$ cat config.mk
export PLATFORM = asap7
export DESIGN_NAME = inst_fetch_unit
export DESIGN_NICKNAME = d
export VERILOG_FILES = /design/src/rtl/inst_fetch_unit.sv
export SDC_FILE = /design/constraint.sdc
export NUM_CORES = 1
export LEC_CHECK = 0
export ABC_AREA = 1
export BUFFER_PORTS_ARGS = -buffer_cell BUFx2_ASAP7_75t_R
export CORE_ASPECT_RATIO = 0.8
export CORE_MARGIN = 1.5
export CORE_UTILIZATION = 50
export CORNER = WC
export CTS_CLUSTER_DIAMETER = 8
export DETAILED_ROUTE_END_ITERATION = 6
export PLACE_DENSITY = 0.86
export SYNTH_ARGS = -nofsm -noshare
export SYNTH_HDL_FRONTEND = slang
export SYNTH_SLANG_ARGS = --single-unit
$ cat constraint.sdc
# times in ps, capacitances in fF
create_clock -name CLK -period 920 [get_ports CLK]
set_clock_uncertainty 15 [all_clocks]
set_input_delay 92 -clock CLK [delete_from_list [all_inputs] [get_ports CLK]]
set_output_delay 92 -clock CLK [all_outputs]
set_load 1 [all_outputs]
$ cat src/rtl/inst_fetch_unit.sv
// Instruction fetch stage: owns the PC, addresses the combinational ROM and registers
// each returned word with its PC. Supports stall, branch redirect with flush, and halt.
module inst_fetch_unit #(
    parameter int                 ADDR_W    = 16,
    parameter int                 INST_W    = 10,
    parameter logic [ADDR_W-1:0]  RESET_PC  = '0,
    parameter logic [INST_W-1:0]  HALT_INST = '0
) (
    input  logic              CLK,
    input  logic              Reset,
    output logic [ADDR_W-1:0] InstAddress,
    input  logic [INST_W-1:0] InstIn,
    input  logic              Stall,
    input  logic              BranchTaken,
    input  logic [ADDR_W-1:0] BranchTarget,
    output logic [INST_W-1:0] InstReg,
    output logic [ADDR_W-1:0] InstPC,
    output logic              InstValid,
    output logic              Halted,
    output logic [15:0]       FetchCount
);

    typedef enum logic {
        ST_RUN    = 1'b0,
        ST_HALTED = 1'b1
    } state_t;

    state_t             r_state;
    state_t             w_state_next;
    logic [ADDR_W-1:0]  r_pc;
    logic [INST_W-1:0]  r_inst_reg;
    logic [ADDR_W-1:0]  r_inst_pc;
    logic               r_inst_valid;
    logic [15:0]        r_fetch_count;

    logic               w_fetch;
    logic               w_is_halt;
    logic [15:0]        w_count_sat;
    logic [ADDR_W-1:0]  w_pc_inc;

    // A fetch only happens in RUN on a cycle that is neither redirected nor stalled.
    assign w_fetch     = (r_state == ST_RUN) && !BranchTaken && !Stall;
    assign w_is_halt   = (InstIn == HALT_INST);
    assign w_count_sat = (r_fetch_count == 16'hFFFF) ? r_fetch_count : r_fetch_count + 16'd1;
    assign w_pc_inc    = r_pc + {{(ADDR_W-1){1'b0}}, 1'b1};

    always_ff @(posedge CLK) begin
        if (Reset) begin
            r_state <= ST_RUN;
        end else begin
            r_state <= w_state_next;
        end
    end

    always_comb begin
        w_state_next = r_state;
        if (w_fetch && w_is_halt) begin
            w_state_next = ST_HALTED;
        end
    end

    always_comb begin
        InstAddress = r_pc;
        InstReg     = r_inst_reg;
        InstPC      = r_inst_pc;
        InstValid   = r_inst_valid;
        Halted      = (r_state == ST_HALTED);
        FetchCount  = r_fetch_count;
    end

    always_ff @(posedge CLK) begin
        if (Reset) begin
            r_pc          <= RESET_PC;
            r_inst_reg    <= '0;
            r_inst_pc     <= '0;
            r_inst_valid  <= 1'b0;
            r_fetch_count <= '0;
        end else if (r_state == ST_RUN) begin
            if (BranchTaken) begin
                // Redirect wins over stall; the word being fetched is dropped as a bubble.
                r_pc         <= BranchTarget;
                r_inst_valid <= 1'b0;
            end else if (!Stall) begin
                r_inst_reg <= InstIn;
                r_inst_pc  <= r_pc;
                if (w_is_halt) begin
                    r_inst_valid <= 1'b0;
                end else begin
                    r_inst_valid  <= 1'b1;
                    r_pc          <= w_pc_inc;
                    r_fetch_count <= w_count_sat;
                end
            end
        end else begin
            r_inst_valid <= 1'b0;
        end
    end

endmodule

$ cat asap7_excerpts/config.mk
# From asap7/config.mk (excerpt)
# A value set with ?= is a default, which the design's own settings replace.
export DONT_USE_CELLS          = *x1p*_ASAP7* *xp*_ASAP7*
export DONT_USE_CELLS          += SDF* ICG*
export IO_PLACER_H             ?= M4
export IO_PLACER_V             ?= M5
export PLACE_DENSITY ?= 0.60
export MIN_ROUTING_LAYER       ?= M2
export MIN_CLK_ROUTING_LAYER   ?= M4
export MAX_ROUTING_LAYER       ?= M7
$ cat asap7_excerpts/tech.lef
# From asap7/lef/asap7_tech_1x_201209.lef (excerpt)
LAYER M2
  TYPE ROUTING ;
  DIRECTION HORIZONTAL ;
  WIDTH 0.018 ;
  PITCH 0.045 0.036 ;
END M2
LAYER M3
  TYPE ROUTING ;
  DIRECTION VERTICAL ;
  PITCH 0.036 ;
  WIDTH 0.018 ;
END M3
LAYER M4
  TYPE ROUTING ;
  DIRECTION HORIZONTAL ;
  PITCH 0.048 ;
  WIDTH 0.024 ;
END M4
LAYER M5
  TYPE ROUTING ;
  DIRECTION VERTICAL ;
  PITCH 0.048 ;
  WIDTH 0.024 ;
END M5
LAYER M6
  TYPE ROUTING ;
  DIRECTION HORIZONTAL ;
  PITCH 0.064 ;
  WIDTH 0.032 ;
END M6
LAYER M7
  TYPE ROUTING ;
  DIRECTION VERTICAL ;
  PITCH 0.064 ;
  WIDTH 0.032 ;
  TYPE ROUTING ;
  DIRECTION VERTICAL ;
END M7
# From asap7/lef/asap7sc7p5t_28_R_1x_220121a.lef (excerpt)
SITE asap7sc7p5t
  CLASS CORE ;
  SIZE 0.054 BY 0.270 ;
END asap7sc7p5t
$ cat asap7_excerpts/setRC.tcl
# From asap7/setRC.tcl (excerpt)
# Resistance in kohm and capacitance in fF, per um of wire. Final timing uses extracted values instead.
set_layer_rc -layer M2 -resistance 4.62311E-02 -capacitance 1.84542E-01
set_layer_rc -layer M3 -resistance 3.63251E-02 -capacitance 1.53955E-01
set_layer_rc -layer M4 -resistance 2.03083E-02 -capacitance 1.89434E-01
set_layer_rc -layer M5 -resistance 1.93005E-02 -capacitance 1.71593E-01
set_layer_rc -layer M6 -resistance 1.18619E-02 -capacitance 1.76146E-01
set_layer_rc -layer M7 -resistance 1.25311E-02 -capacitance 1.47030E-01
set_wire_rc -signal -resistance 3.23151E-02 -capacitance 1.73323E-01
set_wire_rc -clock -resistance 5.13971E-02 -capacitance 1.44549E-01
$ cat asap7_excerpts/cells.lib
/* An excerpt, not the whole library; the values are those that the flow read. Cells: for some kinds
   of gate, the type with the most instances after synthesis (run 1). It also covers part of the
   worst setup path after synthesis (run 1). Delay tables are given for some arcs of that path, cut
   to the rows and columns near its slews and loads. Further tables are examples, with their first
   few index points only. All files have the units and conditions of the first. Everything else is
   left out. */
/* asap7/lib/NLDM/asap7sc7p5t_INVBUF_RVT_SS_nldm_220122.lib.gz */
library (asap7sc7p5t_INVBUF_RVT_SS_nldm_211120) {
  delay_model : table_lookup;
  capacitive_load_unit (1,ff);
  leakage_power_unit : "1pW";
  time_unit : "1ps";
  voltage_unit : "1V";
  input_threshold_pct_fall : 50;
  input_threshold_pct_rise : 50;
  nom_temperature : 100;
  nom_voltage : 0.63;
  output_threshold_pct_fall : 50;
  output_threshold_pct_rise : 50;
  slew_lower_threshold_pct_fall : 10;
  slew_lower_threshold_pct_rise : 10;
  slew_upper_threshold_pct_fall : 90;
  slew_upper_threshold_pct_rise : 90;
  operating_conditions (PVT_0P63V_100C) {
    process : 1;
    temperature : 100;
    voltage : 0.63;
  }
  cell (INVx1_ASAP7_75t_R) {
    area : 0.04374;
    leakage_power () {
      value : 707.158;
    }
    pin (Y) {
      direction : output;
      function : "!A";
    }
    pin (A) {
      direction : input;
      capacitance : 0.578766;
    }
  }
}
/* asap7/lib/NLDM/asap7sc7p5t_OA_RVT_SS_nldm_211120.lib.gz */
library (asap7sc7p5t_OA_RVT_SS_nldm_211120) {
  lu_table_template (delay_template_7x7_x1) {
    variable_1 : input_net_transition;
    variable_2 : total_output_net_capacitance;
  }
  cell (OA21x2_ASAP7_75t_R) {
    area : 0.10206;
    leakage_power () {
      value : 2495.68;
    }
    pin (Y) {
      direction : output;
      function : "(A1 * B) + (A2 * B)";
    }
    pin (A1) {
      direction : input;
      capacitance : 0.513005;
    }
    pin (A2) {
      direction : input;
      capacitance : 0.542924;
    }
    pin (B) {
      direction : input;
      capacitance : 0.531608;
    }
  }
  cell (OAI21x1_ASAP7_75t_R) {
    area : 0.11664;
    pin (Y) {
      direction : output;
      function : "(!A1 * !A2) + (!B)";
      timing () {
        related_pin : "A2";
        timing_sense : negative_unate;
        timing_type : combinational;
        cell_fall (delay_template_7x7_x1) {
          index_1 ("20, 40");
          index_2 ("0.72, 1.44, 2.88, 5.76");
          values ( \
            "14.9205, 18.25, 24.5321, 37.1609", \
            "18.8855, 22.7291, 29.7873, 42.5537" \
          );
        }
      }
    }
    pin (A1) {
      direction : input;
      capacitance : 1.02824;
    }
    pin (A2) {
      direction : input;
      capacitance : 0.874367;
    }
    pin (B) {
      direction : input;
      capacitance : 1.16756;
    }
  }
}
/* asap7/lib/NLDM/asap7sc7p5t_SEQ_RVT_SS_nldm_220123.lib */
library (asap7sc7p5t_SEQ_RVT_SS_nldm_220123) {
  lu_table_template (delay_template_7x7) {
    variable_1 : input_net_transition;
    variable_2 : total_output_net_capacitance;
  }
  power_lut_template (passive_power_template_7x1) {
    variable_1 : input_transition_time;
  }
  cell (DFFHQNx1_ASAP7_75t_R) {
    area : 0.2916;
    leakage_power () {
      value : 3148.24;
    }
    pin (QN) {
      direction : output;
      function : "IQN";
      timing () {
        related_pin : "CLK";
        timing_sense : non_unate;
        timing_type : rising_edge;
        cell_rise (delay_template_7x7) {
          index_1 ("5, 10, 20");
          index_2 ("1.44, 2.88, 5.76");
          values ( \
            "76.5347, 89.0468, 110.158", \
            "78.3365, 90.8545, 111.962", \
            "82.0118, 94.5251, 115.641" \
          );
        }
      }
    }
    pin (CLK) {
      direction : input;
      capacitance : 0.446638;
      internal_power () {
        when : "(!D * !QN)";
        fall_power (passive_power_template_7x1) {
          index_1 ("5, 10");
          values ( \
            "0.451302, 0.449199" \
          );
        }
      }
    }
    pin (D) {
      direction : input;
      capacitance : 0.524726;
    }
    ff (IQN,IQNN) {
      clocked_on : "CLK";
      next_state : "!D";
    }
  }
}
/* asap7/lib/NLDM/asap7sc7p5t_SIMPLE_RVT_SS_nldm_211120.lib.gz */
library (asap7sc7p5t_SIMPLE_RVT_SS_nldm_211120) {
  lu_table_template (delay_template_7x7_x1) {
    variable_1 : input_net_transition;
    variable_2 : total_output_net_capacitance;
  }
  cell (AND3x1_ASAP7_75t_R) {
    area : 0.08748;
    pin (Y) {
      direction : output;
      function : "(A * B * C)";
      timing () {
        related_pin : "B";
        timing_sense : positive_unate;
        timing_type : combinational;
        cell_fall (delay_template_7x7_x1) {
          index_1 ("10, 20, 40, 80");
          index_2 ("0.72, 1.44, 2.88");
          values ( \
            "23.0361, 27.0457, 34.3671", \
            "26.694, 30.712, 38.0448", \
            "32.9208, 37.0478, 44.3985", \
            "41.2088, 45.5253, 53.1073" \
          );
        }
      }
    }
    pin (A) {
      direction : input;
      capacitance : 0.548668;
    }
    pin (B) {
      direction : input;
      capacitance : 0.511133;
    }
    pin (C) {
      direction : input;
      capacitance : 0.510343;
    }
  }
  cell (NAND2x1_ASAP7_75t_R) {
    area : 0.08748;
    leakage_power () {
      value : 1019.9;
    }
    pin (Y) {
      direction : output;
      function : "(!A) + (!B)";
    }
    pin (A) {
      direction : input;
      capacitance : 0.924899;
    }
    pin (B) {
      direction : input;
      capacitance : 0.924444;
    }
  }
  cell (NOR2x2_ASAP7_75t_R) {
    area : 0.1458;
    pin (Y) {
      direction : output;
      function : "(!A * !B)";
      timing () {
        related_pin : "B";
        timing_sense : negative_unate;
        timing_type : combinational;
        cell_rise (delay_template_7x7_x1) {
          index_1 ("20, 40, 80");
          index_2 ("1.44, 2.88, 5.76");
          values ( \
            "16.6781, 21.4803, 30.8185", \
            "20.7427, 27.0768, 37.1449", \
            "25.6614, 34.1829, 47.7069" \
          );
        }
      }
    }
    pin (A) {
      direction : input;
      capacitance : 1.81013;
    }
    pin (B) {
      direction : input;
      capacitance : 1.92722;
    }
  }
}
; ---- Yosys cells after proc, flatten, opt, wreduce, memory -nomap -nowiden
; Cells that the tools add are included.
[totals]
register_bits = 60
output_inout_bits = 60
wordCells = 30
[classes]
addsub = 2
eq_ne = 3
muxes = 4
n_bitwise = 5
reduce_logical = 10
[ops]
columns = operator, n
row1 = 16-bit 2-to-1 mux, 3
row2 = 16-bit by 1-bit adder with 16-bit output (second input constant), 2
row3 = 16-bit == test (second input constant), 1
row4 = 10-bit logical NOT, 1
row5 = 3-bit AND reduction, 2
row6 = 1-bit NOT, 5
row7 = 5-bit AND reduction, 1
row8 = 1-bit logical AND, 3
row9 = 3-bit OR reduction, 1
row10 = 1-bit logical NOT, 2
row11 = 2-bit by 1-bit != test with 1-bit output (second input constant), 1
row12 = 2-bit != test (second input constant), 1
row13 = 1-bit 2-to-1 mux, 1

; ---- Logic depth before layout (Yosys ltp)
; Gate-level depths: netlist (run 1).
[logic_depth]
depth_word = 4
ltp_mapped = 9
ltp_nobuf = 8

; ---- Worst setup path after synthesis (run 1)
; No wires, ideal clock.
[synth_timing]
path_kind = reg2reg
startpoint = register r_fetch_count[0] (netlist: FetchCount[0])
endpoint = register r_fetch_count[0] (netlist: FetchCount[0])
setup_time_ps = 30.0
arrival_time_ps = 413.9
t_required_ps = 875.0
slack_ps = 461.1
path_stages_with_launch = 10
path_cell_list = DFFHQNx1 > NOR2x2 > NAND2x2 > NOR2x2 > AND3x1 > BUFx6f > AOI21x1 > BUFx6f > OAI21x1 > NOR2x2
[synth_between]
elab_chain_len = 3
elab_cells_between_ends = 4
[synth_lines]
columns = item, line_no
row1 = start: declaration, 34  ; logic [15:0] r_fetch_count;
row2 = start signal: assignment, 91  ; r_fetch_count <= w_count_sat;
row3 = branches (longest 3 deep; another with 16-bit by 1-bit adder with 16-bit output), n/a
; Several ways; the timed one is not identified.
; A chain may end at the register's enable or synchronous reset.

; ---- Worst setup path in the final report (run 1)
[layout_timing]
startpoint = register r_state (netlist: Halted)
endpoint = register r_fetch_count[0] (netlist: FetchCount[0])
[layout_between]
elab_chain_len = 2
[layout_lines]
columns = item, line_no
row1 = start: declaration, 28  ; state_t r_state;
row2 = start signal: assignment, 51  ; r_state <= w_state_next;
row3 = 1-bit NOT (no line), n/a
row4 = 5-bit AND reduction (no line), n/a
; No other way between the ends.

; ---- Use of the excerpt's cells after synthesis (run 1)
[synth_cell_usage]
columns = lib_cell, n, total_area_um2
row1 = INVx1, 75, 3.280
row2 = DFFHQNx1, 60, 17.496
row3 = OA21x2, 59, 6.022
row4 = NAND2x1, 55, 4.811
row5 = OAI21x1, 22, 2.566
row6 = AND3x1, 10, 0.875
row7 = NOR2x2, 4, 0.583
row8 = types not in the excerpt (15), 158, 16.694
row9 = total, 443, 52.328

; ---- Cell delays on the worst setup path before layout (run 1)
; No wires, ideal clock.
[synth_path_start]
path_kind = reg2reg
launch_clock_arrival_ps = 0.0
[synth_arcs]
columns = lib_cell, pins, edge_in_out, in_slew_ps, fanout, load_cap_fF, cell_delay_ps
row1 = DFFHQNx1, CLK to QN, rise to rise, 0.0, 4, 4.03, 95.7
row2 = NOR2x2, A to Y, rise to fall, 74.2, 3, 3.68, 40.0
row3 = NAND2x2, A to Y, fall to rise, 40.3, 3, 3.67, 35.2
row4 = NOR2x2, B to Y, rise to fall, 41.4, 7, 4.82, 31.8
row5 = AND3x1, B to Y, fall to fall, 34.7, 1, 1.12, 33.5
row6 = BUFx6f, A to Y, fall to fall, 16.7, 6, 5.71, 31.0
row7 = AOI21x1, A2 to Y, fall to rise, 16.9, 7, 6.43, 54.4
row8 = BUFx6f, A to Y, rise to rise, 100.2, 10, 9.15, 53.3
row9 = OAI21x1, A2 to Y, rise to fall, 30.4, 1, 1.92, 22.8
row10 = NOR2x2, B to Y, fall to rise, 36.5, 1, 0.52, 16.2
[synth_path_end]
arrival_time_ps = 413.9
t_required_ps = 875.0
slack_ps = 461.1

==> summary.txt, run 1 <==
Outcome
  • Status: finished, final reports clean

Logic synthesis
  • Synth top area share: 33.4%
  • Most frequent cell after synthesis: INVx1
  • Synth area leader: DFFHQNx1
  • Syn_nets: ~470
  • Ys flop type: DFFHQNx1
  • Post-Synthesis Cells: approximately 440
  • #FFs+latches synth: 60
  • Synthesized area: about 52 um2
  • Register area share after synthesis: about a third
  • Post-Syn Area per Cell: ~0.12 um2
  • Unique masters post-synth: 22
  • Asr flop ratio synth: 0%
  • Top cells by count, synth: 75 x INVx1, 60 x DFFHQNx1, 59 x OA21x2, 55 x NAND2x1, 47 x NOR2x1
  • Synth warn: 1
  • Area contributors post-synth: DFFHQNx1 33%, OA21x2 12%, NAND2x1 9.2%, AOI21x1 8.0%, NOR2x1 7.9%

Worst setup path
  • Top delay family on crit path: simple AND/OR/NAND/NOR gates
  • Cells along the critical path: INVx3 -> NOR2x1 -> NAND2x2 -> INVx2 -> OA21x2 -> OAI21x1 -> NOR2x1 -> NOR2x2
  • R2r endpoint: FetchCount[0]$_SDFFE_PP0P_
  • Crit path launch: Halted$_SDFFE_PP0P_
  • Reg2Reg Depth: 8
  • Crit path capture: FetchCount[0]$_SDFFE_PP0P_
  • Worst Path Buf+Inv: 2
  • CP dominant cell by count: NOR2x1
  • Endpoint class of the critical path: flop
  • Crit Path Category: flop to flop
  • Crit path max-delay cell type: INVx2
  • Worst EP arrival: about 660 ps
  • WP data required: between 900 and 1000 ps
  • Worst R2R Start: Halted$_SDFFE_PP0P_
  • Startpoint types: flop
  • Crit-path max cell delay: ~100 ps
  • CP max FO: 28
  • Crit. path cell count: 8
  • R2r setup slk: roughly 320 ps

Drt
  • Average wire per standard cell: approximately 1.8 um
  • Antenna Nets Post-Route: 0
  • DRC Markers: 0
  • Via count: ~3800
  • DRT iter0 DRCs: between 60 and 70
  • First-pass DRT Iterations: 3
  • Vias/cell: around 6.4
  • Total Routed Length: ~1.1 mm

CTS
  • Clock transition at path regs: around 36 ps
  • CTS Root Cell: BUFx4
  • H-tree Lvls: 3
  • Clock sink count: 60
  • Hold Buf Count CTS: 0
  • Max Buffers Root-to-Sink: 2
  • Post-CTS setup buffers: 0
  • CTS resizes: 0
  • CTS tree: done
  • CTS buffer count: 9
  • Worst skew pair latency: 91 ps

Placement
  • RePlAce Congestion: approximately 0.54
  • Place WS: 282 ps
  • Port Buffer Count: between 80 and 90
  • Post-DP HPWL: about 840 um

Cells and area
  • Share of cells above drive strength 1: between 30% and 40%
  • Ant diodes: 0
  • Layout area overhead: 18.3%
  • Fillcell total: 523
  • NumNets Final: ~550

GRT
  • Grt total ovfl: 0
  • First-pass GRT wire length: roughly 1.7 mm
  • Gr usage total: ~7.5%
  • Top Usage Layer GRT: M2
  • M2 Track Usage GR: 17.4%
  • Largest net degree at the start of global routing: 41
  • M4 Usage GRT: under 10%
  • M3 Track Usage GR: between 10% and 20%
  • Number of global-route vias before repair: 3569

Die
  • Initial Util: 51.5%
  • Core ar.: 102 um2
  • Die height: around 12 um
  • Die area: 175 um2
  • Number of I/O pins: 90
  • Die W: about 14 um
  • # rows: 33

Timing
  • Setup TNS: 0 ps
  • Slew Limit Fails: 0
  • Minimum clock period: about 600 ps
  • Worst-Margin Slew: approximately 270 ps
  • Fmax: 1650 MHz
  • Hold Fails Final Rpt: 0
  • Fin crit share: 65.7%
  • Unrepaired setup endpoints after global routing: no
  • Final worst-path setup slack: approximately 320 ps
  • Hold slack final: ~36 ps
  • Final setup viols: 0
  • Max-slew headroom: between 15 and 20%

Power and ir drop
  • LEAKAGE: between 700 and 800 nW
  • Peak VDD IR: between 1000 and 1500 uV
  • Pwr/cell area: around 2600 nW/um2
  • Power Total: about 160 uW

Job
  • Maxcap violations: 0

Worst hold path
  • Worst hold path class: input pin to flop
  • Hold Crit Depth: 4
-- cells by family (layout without fill, tap and decap cells) --
kind of cell    count (synthesis)  after routing  synth area share, %
xor+xnor                       11             11                 3.37
flops                          60             60                 33.4
compound gates                134            134                 28.4
buf+inv                        98            184                 9.84
simple gates                  140            140                 25.0
-- worst min path at each step --
stage / from / to / slack [ps]
2_1_floorplan: FetchCount[15]$_SDFFE_PP0P_ / FetchCount[15]$_SDFFE_PP0P_ / 61
3_5_place_dp: FetchCount[15]$_SDFFE_PP0P_ / FetchCount[15]$_SDFFE_PP0P_ / 65
5_1_grt: BranchTarget[4] / InstAddress[4]$_SDFFE_PP0P_ / 33
3_3_place_gp: FetchCount[15]$_SDFFE_PP0P_ / FetchCount[15]$_SDFFE_PP0P_ / 64
4_1_cts: BranchTarget[4] / InstAddress[4]$_SDFFE_PP0P_ / 35
6_report: BranchTarget[4] / InstAddress[4]$_SDFFE_PP0P_ / 36
-- report_power, final --
group	total [mW]	leakage [nW]	switching (mW)	internal (mW)
sequential	0.0665	161	0.00213	0.0642
clock	0.0650	48.6	0.0253	0.0397
combinational	0.0266	535	0.0137	0.0124
-- metal layers --
metal  vias to the layer above  wire, um
M1                        1556         -
M2                        1966       435
M3                         213       482
M4                          63       101
M5                           0        53
M6                           0         0
M7                           -         0
-- sequential cells by signal, summed over array words and instances (netlist names) --
register	cells
InstPC	16
InstAddress	16
InstValid	1
Halted	1
InstReg	10
FetchCount	16
-- layout by cell type, fill, tap and decap left out --
master,n
AO31x2,1
AND2x2,14
BUFx2,90
CKINVDCx5p33,1
NOR2x1,47
AOI211x1,5
AO21x1,11
INVx2,4
AOI21x1,36
NAND2x2,2
AND3x1,10
OAI21x1,22
BUFx10,2
BUFx24,2
OA21x2,59
NOR3x1,3
DFFHQNx1,60
NAND3x1,3
OR4x1,2
INVx1,73
XOR2x2,11
INVx3,1
NOR2x2,4
INVx5,2
NAND2x1,55
BUFx4,9
-- worst reg2reg max path, delay by kind of cell (launching register included) --
| kind | cells | stage delay, ps |
|---|---|---|
| AOI/OAI and AO/OA | 2 | 125 |
| buffers and inverters | 2 | 145 |
| DFF | 1 | 89 |
| and+or+nand+nor | 4 | 208 |
-- area by class of cell --
| type | instances | area (um2) | share of cell area (%) |
|---|---|---|---|
| multi-input cells | 285 | 29.7 | 48.0 |
| inverters | 78 | 3.50 | 5.65 |
| well taps | 66 | 1.92 | 3.11 |
| clock inverters | 3 | 0.525 | 0.848 |
| flip-flops and latches | 60 | 17.5 | 28.3 |
| repair buffers | 90 | 6.56 | 10.6 |
| clock buffers | 13 | 2.20 | 3.56 |
-- through the flow --
stage | cell area, um2 | cells | utilization [%]
global route | 61.9 | 595 | 61.0
finish | 61.9 | 595 | 61.0
detailed placement | 59.2 | 579 | 58.3
global placement | 59.2 | 579 | 58.3
floorplan | 52.3 | 443 | -
CTS | 61.9 | 595 | 61.0
Power figures use the tool's default switching activity.
==> run 2: changes to the inputs <==
==> constraint.sdc (replaced) <==
# times in ps, capacitances in fF
create_clock -name CLK -period 630 [get_ports CLK]
set_clock_uncertainty 15 [all_clocks]
set_input_delay 63 -clock CLK [delete_from_list [all_inputs] [get_ports CLK]]
set_output_delay 63 -clock CLK [all_outputs]
set_load 1 [all_outputs]
==> run 2 against run 1 <==
Register-to-register slack worse by 180 ps. Critical endpoint is now FetchCount[14]$_SDFFE_PP0P_. Sequential power up 46%. Final cell count up 1.0%. Clock power down 0.9%. Largest cell class unchanged. Global-route usage up 0.14 points.
==> summary.txt, run 2 (synthesis results as in run 1) <==
Outcome
  • Status: finished, final reports clean

Cells and area
  • Commonest non-fill, non-tap cell in the layout: BUFx2
  • Final Cell Area: about 61 um2
  • Flip-flop and latch area: about 17 um2
  • NumNets Final: 560
  • Highest-count cells in the layout ignoring fill and taps: 97 x BUFx2, 73 x INVx1, 60 x DFFHQNx1
  • Ant diodes: 0
  • Share of cells above drive strength 1: between 30 and 40%
  • Post-layout util: between 60% and 70%
  • Layout area overhead: 17.0%
  • Fillcell total: between 500 and 600
  • Multi-input gate area: 29.7 um2

CTS
  • CTS resizes: 0
  • Hold Buf Count CTS: 0
  • Worst skew pair latency: between 80 and 90 ps
  • H-tree Lvls: 3
  • CTS Root Cell: BUFx4
  • Clock transition at path regs: between 30 and 40 ps
  • Post-CTS setup buffers: 0
  • Max Buffers Root-to-Sink: 2
  • Clock sink count: 60
  • CTS tree: done
  • CTS buffer count: 9

Power and ir drop
  • Power Total: 201 uW
  • LEAKAGE: roughly 730 nW
  • Pwr/cell area: ~3300 nW/um2
  • Peak VDD IR: around 1400 uV

Placement
  • RePlAce Congestion: approximately 0.55
  • Post-DP HPWL: about 860 um
  • Port Buffer Count: 89
  • Area after DPL: approximately 60 um2

Drt
  • Antenna Nets Post-Route: 0
  • DRT M2 WL: between 400 and 500 um
  • DRC Markers: 0
  • Detail Route M4 WL: 103 um
  • DRT iter0 DRCs: 58
  • First-pass DRT Iterations: 2
  • Average wire per standard cell: around 1.8 um
  • Via count: between 3000 and 4000
  • Vias/cell: 6.47
  • M3 wire length: 498 um
  • Total Routed Length: ~1.1 mm

Timing
  • Minimum clock period: a little under 500 ps
  • Fmax: just over 2000 MHz
  • Worst-Margin Slew: ~270 ps
  • Unrepaired setup endpoints after global routing: no
  • Setup TNS: 0 ps
  • Hold Fails Final Rpt: 0
  • Final setup viols: 0
  • Slew Limit Fails: 0
  • Fin crit share: between 70% and 80%
  • Max-slew headroom: between 15 and 20%

Worst hold path
  • Worst hold path class: input pin to flop
  • Endpoint, Worst Hold: InstAddress[4]$_SDFFE_PP0P_
  • Hold Crit Depth: 4
  • Worst hold start: BranchTarget[4]

Die
  • Number of I/O pins: 90
  • # rows: 33
  • Die height: between 10 and 15 um
  • Die W: roughly 14 um
  • Die area: ~180 um2
  • Core ar.: ~100 um2
  • Initial Util: between 50% and 60%

GRT
  • Gr usage total: 7.64%
  • Number of global-route vias before repair: 3605
  • Largest net degree at the start of global routing: between 40 and 50
  • First-pass GRT wire length: between 1.5 and 2 mm
  • Grt total ovfl: 0

Worst setup path
  • Crit Path Category: flop to flop
  • Crit path max-delay cell type: DFFHQNx1
  • Worst EP arrival: ~550 ps
  • R2r endpoint: FetchCount[14]$_SDFFE_PP0P_
  • Reg2Reg Depth: 9
  • Crit-path max cell delay: 110 ps
  • CP max FO: 8
  • Cells along the critical path: NOR2x2 -> NAND2x2 -> NOR2x2 -> AND2x2 -> NAND2x1 -> OAI21x1 -> BUFx2 -> OAI21x1 -> NOR2x1
  • Top delay family on crit path: simple AND/OR/NAND/NOR gates
  • R2r setup slk: ~130 ps
  • Crit. path cell count: 9
  • WP data required: about 700 ps
  • Worst R2R Start: FetchCount[0]$_SDFFE_PP0P_
  • Worst Path Buf+Inv: 1
  • Startpoint types: flop
  • Endpoint class of the critical path: flop

Job
  • Maxcap violations: 0
## run 2: cell count changes in the layout (fill, tap and decap cells not counted), sizes merged
cell     change
CKINVDC      -1
BUF          +4
INV          +3
## run 2: final cells by class
cell class                 instances  area share [%]
clock inverter                     5           0.691
inverter                          78            5.72
tap                               66            3.14
timing repair buffer              96            11.4
sequential                        60            28.6
clock buffer                      11            1.95
multi-input combinational        285            48.5
## run 2: through the flow
stage	setup WS (ps)	hold WS, ps	instances
final	133	11.1	601
after global routing	111	8.19	601
after CTS	131	8.92	601
after detailed placement	136	64.5	585
after global placement	149	63.8	585
after floorplan	171	61.4	443
## run 2: power breakdown
| part | leakage, nW | internal [mW] | switching (mW) |
|---|---|---|---|
| sequential | 161 | 0.0938 | 0.00315 |
| clock | 26.8 | 0.0296 | 0.0347 |
| combinational | 542 | 0.0182 | 0.0202 |
## run 2: worst max-delay path by stage
stage,end,startpoint,slack (ps)
6_report,FetchCount[14]$_SDFFE_PP0P_,FetchCount[0]$_SDFFE_PP0P_,133
5_1_grt,FetchCount[14]$_SDFFE_PP0P_,FetchCount[0]$_SDFFE_PP0P_,111
4_1_cts,FetchCount[14]$_SDFFE_PP0P_,FetchCount[0]$_SDFFE_PP0P_,131
3_5_place_dp,FetchCount[14]$_SDFFE_PP0P_,FetchCount[0]$_SDFFE_PP0P_,136
3_3_place_gp,FetchCount[0]$_SDFFE_PP0P_,FetchCount[0]$_SDFFE_PP0P_,149
2_1_floorplan,FetchCount[0]$_SDFFE_PP0P_,FetchCount[0]$_SDFFE_PP0P_,171
## run 2: worst register-to-register path, stage by stage (launching register included)
cell and delay (ps):
DFFHQNx1 110, NOR2x2 38, NAND2x2 27, NOR2x2 34
AND2x2 48, NAND2x1 17, OAI21x1 58, BUFx2 78
OAI21x1 28, NOR2x1 23
## run 2: routing by layer
layer | GRT usage, % | up-vias
M1 | - | 1568
M2 | 17.7 | 2031
M3 | 14.5 | 228
M4 | 2.68 | 61
M5 | 2.45 | 2
M6 | 0 | 0
M7 | 0 | -
==> run 3: changes to the inputs <==
--- a/config.mk
+++ b/config.mk
@@ -13,7 +13,7 @@
 export CORNER = WC
 export CTS_CLUSTER_DIAMETER = 8
 export DETAILED_ROUTE_END_ITERATION = 6
-export PLACE_DENSITY = 0.86
+export PLACE_DENSITY = 0.89
 export SYNTH_ARGS = -nofsm -noshare
 export SYNTH_HDL_FRONTEND = slang
 export SYNTH_SLANG_ARGS = --single-unit
==> constraint.sdc (replaced) <==
# times in ps, capacitances in fF
create_clock -name CLK -period 420 [get_ports CLK]
set_clock_uncertainty 15 [all_clocks]
set_input_delay 42 -clock CLK [delete_from_list [all_inputs] [get_ports CLK]]
set_output_delay 42 -clock CLK [all_outputs]
set_load 1 [all_outputs]
==> run 3 against run 2 <==
Global-route usage up 0.25 points. Cell area up 5.2%. Critical path depth unchanged. Routed wire length up 2.1%. Sequential power up 49%. Total power up 61%. Clock power up 80%. Combinational power up 59%. Largest power group unchanged.
==> summary.txt, run 3 (synthesis results as in run 1) <==
Cells and area
  • Layout area overhead: 23.1%
  • Highest-count cells in the layout ignoring fill and taps: 128 x BUFx2, 73 x INVx1, 60 x DFFHQNx1
  • Commonest non-fill, non-tap cell in the layout: BUFx2
  • NumNets Final: just under 600
  • Share of cells above drive strength 1: roughly 43%
  • Ant diodes: 0

Timing
  • Hold Fails Final Rpt: 0
  • Fin crit share: 94.8%
  • Slew Limit Fails: 0
  • Final setup viols: 0
  • Unrepaired setup endpoints after global routing: no
  • Final worst-path setup slack: approximately 22 ps
  • Minimum clock period: 398 ps
  • Worst-Margin Slew: 206 ps
  • Max-slew headroom: between 30% and 40%
  • Fmax: ~2500 MHz

Job
  • Maxcap violations: 0

Drt
  • Average wire per standard cell: between 1.5 and 2 um
  • Vias/cell: about 6.2
  • DRT M2 WL: about 450 um
  • Total Routed Length: 1.12 mm
  • Detail Route M4 WL: between 80 and 90 um
  • DRT iter0 DRCs: between 50 and 60
  • DRC Markers: 0
  • Via count: around 4000
  • First-pass DRT Iterations: 3
  • Antenna Nets Post-Route: 0
  • M3 wire length: between 500 and 600 um

CTS
  • Clock sink count: 60
  • Clock transition at path regs: about 32 ps
  • H-tree Lvls: 3
  • Post-CTS setup buffers: 0
  • CTS buffer count: 9
  • Worst skew pair latency: roughly 89 ps
  • CTS tree: done
  • CTS Root Cell: BUFx4
  • Max Buffers Root-to-Sink: 2

Worst setup path
  • Reg2Reg Depth: 9
  • Crit-path max cell delay: 99 ps
  • Endpoint class of the critical path: flop
  • Worst EP arrival: about 450 ps
  • Top delay family on crit path: simple AND/OR/NAND/NOR gates
  • Crit. path cell count: 9
  • Startpoint types: flop
  • Cells along the critical path: NOR2x1 -> NAND2x2 -> NOR2x2 -> AND3x1 -> BUFx3 -> NAND2x1 -> INVx1 -> AOI21x1 -> NOR2x1
  • WP data required: 473 ps
  • CP max FO: 4
  • Worst Path Buf+Inv: 2
  • Crit Path Category: flop to flop
  • Crit path max-delay cell type: DFFHQNx1
  • CP dominant cell by count: NOR2x1

Die
  • Number of I/O pins: 90
  • Die height: 12.2 um
  • Initial Util: just over 50%
  • Die W: about 14 um
  • Core ar.: slightly above 100 um2
  • # rows: 33
  • Die area: around 180 um2

Power and ir drop
  • LEAKAGE: about 800 nW
  • Power Total: approximately 320 uW
  • Pwr/cell area: around 5000 nW/um2
  • Peak VDD IR: approximately 1900 uV

GRT
  • First-pass GRT wire length: 1.81 mm
  • Largest net degree at the start of global routing: 28
  • Grt total ovfl: 0
  • Gr usage total: ~7.9%
  • Number of global-route vias before repair: approximately 3800

Placement
  • RePlAce Congestion: 0.565
  • Place WS: 27.2 ps
  • Port Buffer Count: between 80 and 90
  • Post-DP HPWL: 888 um

Worst hold path
  • Worst hold path class: input pin to flop
  • Hold Crit Depth: 5

Outcome
  • Status: finished, final reports clean
run 3: final cells by class:
cell class                      count  area (um2)
Inverter                           78        3.50
Clock buffer                       13        1.84
Timing Repair Buffer              133        9.81
Sequential cell                    60        17.5
Clock inverter                      2       0.146
Tap cell                           66        1.92
Fill cell                         530        37.1
Multi-Input combinational cell    285        29.7
run 3: repair_timing:
item	4_1_cts	5_1_grt
hold endpoints to repair	21	0
hold buffers	21	0
gates resized for setup	0	0
run 3: worst register-to-register path, stage delays in order, from the launching register on:
cell	delay (ps)
DFFHQNx1	99
NOR2x1	34
NAND2x2	26
NOR2x2	23
AND3x1	56
BUFx3	44
NAND2x1	22
INVx1	20
AOI21x1	19
NOR2x1	19
run 3: power by group:
group / internal (mW) / switching [mW]
registers: 0.141 / 0.00429
logic: 0.0298 / 0.0317
clock network: 0.0676 / 0.0484
total: 0.238 / 0.0844
run 3: metrics by stage:
stage	area (um2)	utilization (%)	hold slack (ps)	std cells	setup TNS (ps)
2_1_floorplan	52.3	-	53.3	443	-320
3_3_place_gp	60.9	60.0	64.6	601	0
3_5_place_dp	60.9	60.0	66.3	601	0
4_1_cts	64.4	63.4	1.39	637	0
5_1_grt	64.4	63.4	0.722	637	0
6_report	64.4	63.4	3.11	637	0
run 3: layer usage:
metal	share of wire (%)	GRT usage [%]
M2	40	17.5
M3	48	16.0
M4	7.9	2.55
M5	3.8	2.33
M6	0	0
M7	0	0
run 3: path summary, 6_finish.rpt:
kind                                                     to  slack (ps)                        start
worst max-delay path            FetchCount[13]$_SDFFE_PP0P_          22   FetchCount[3]$_SDFFE_PP0P_
worst min-delay path            InstAddress[9]$_SDFFE_PP0P_           3              BranchTarget[9]
worst min register to register  FetchCount[15]$_SDFFE_PP0P_          69  FetchCount[15]$_SDFFE_PP0P_
worst max register to register  FetchCount[13]$_SDFFE_PP0P_          22   FetchCount[3]$_SDFFE_PP0P_
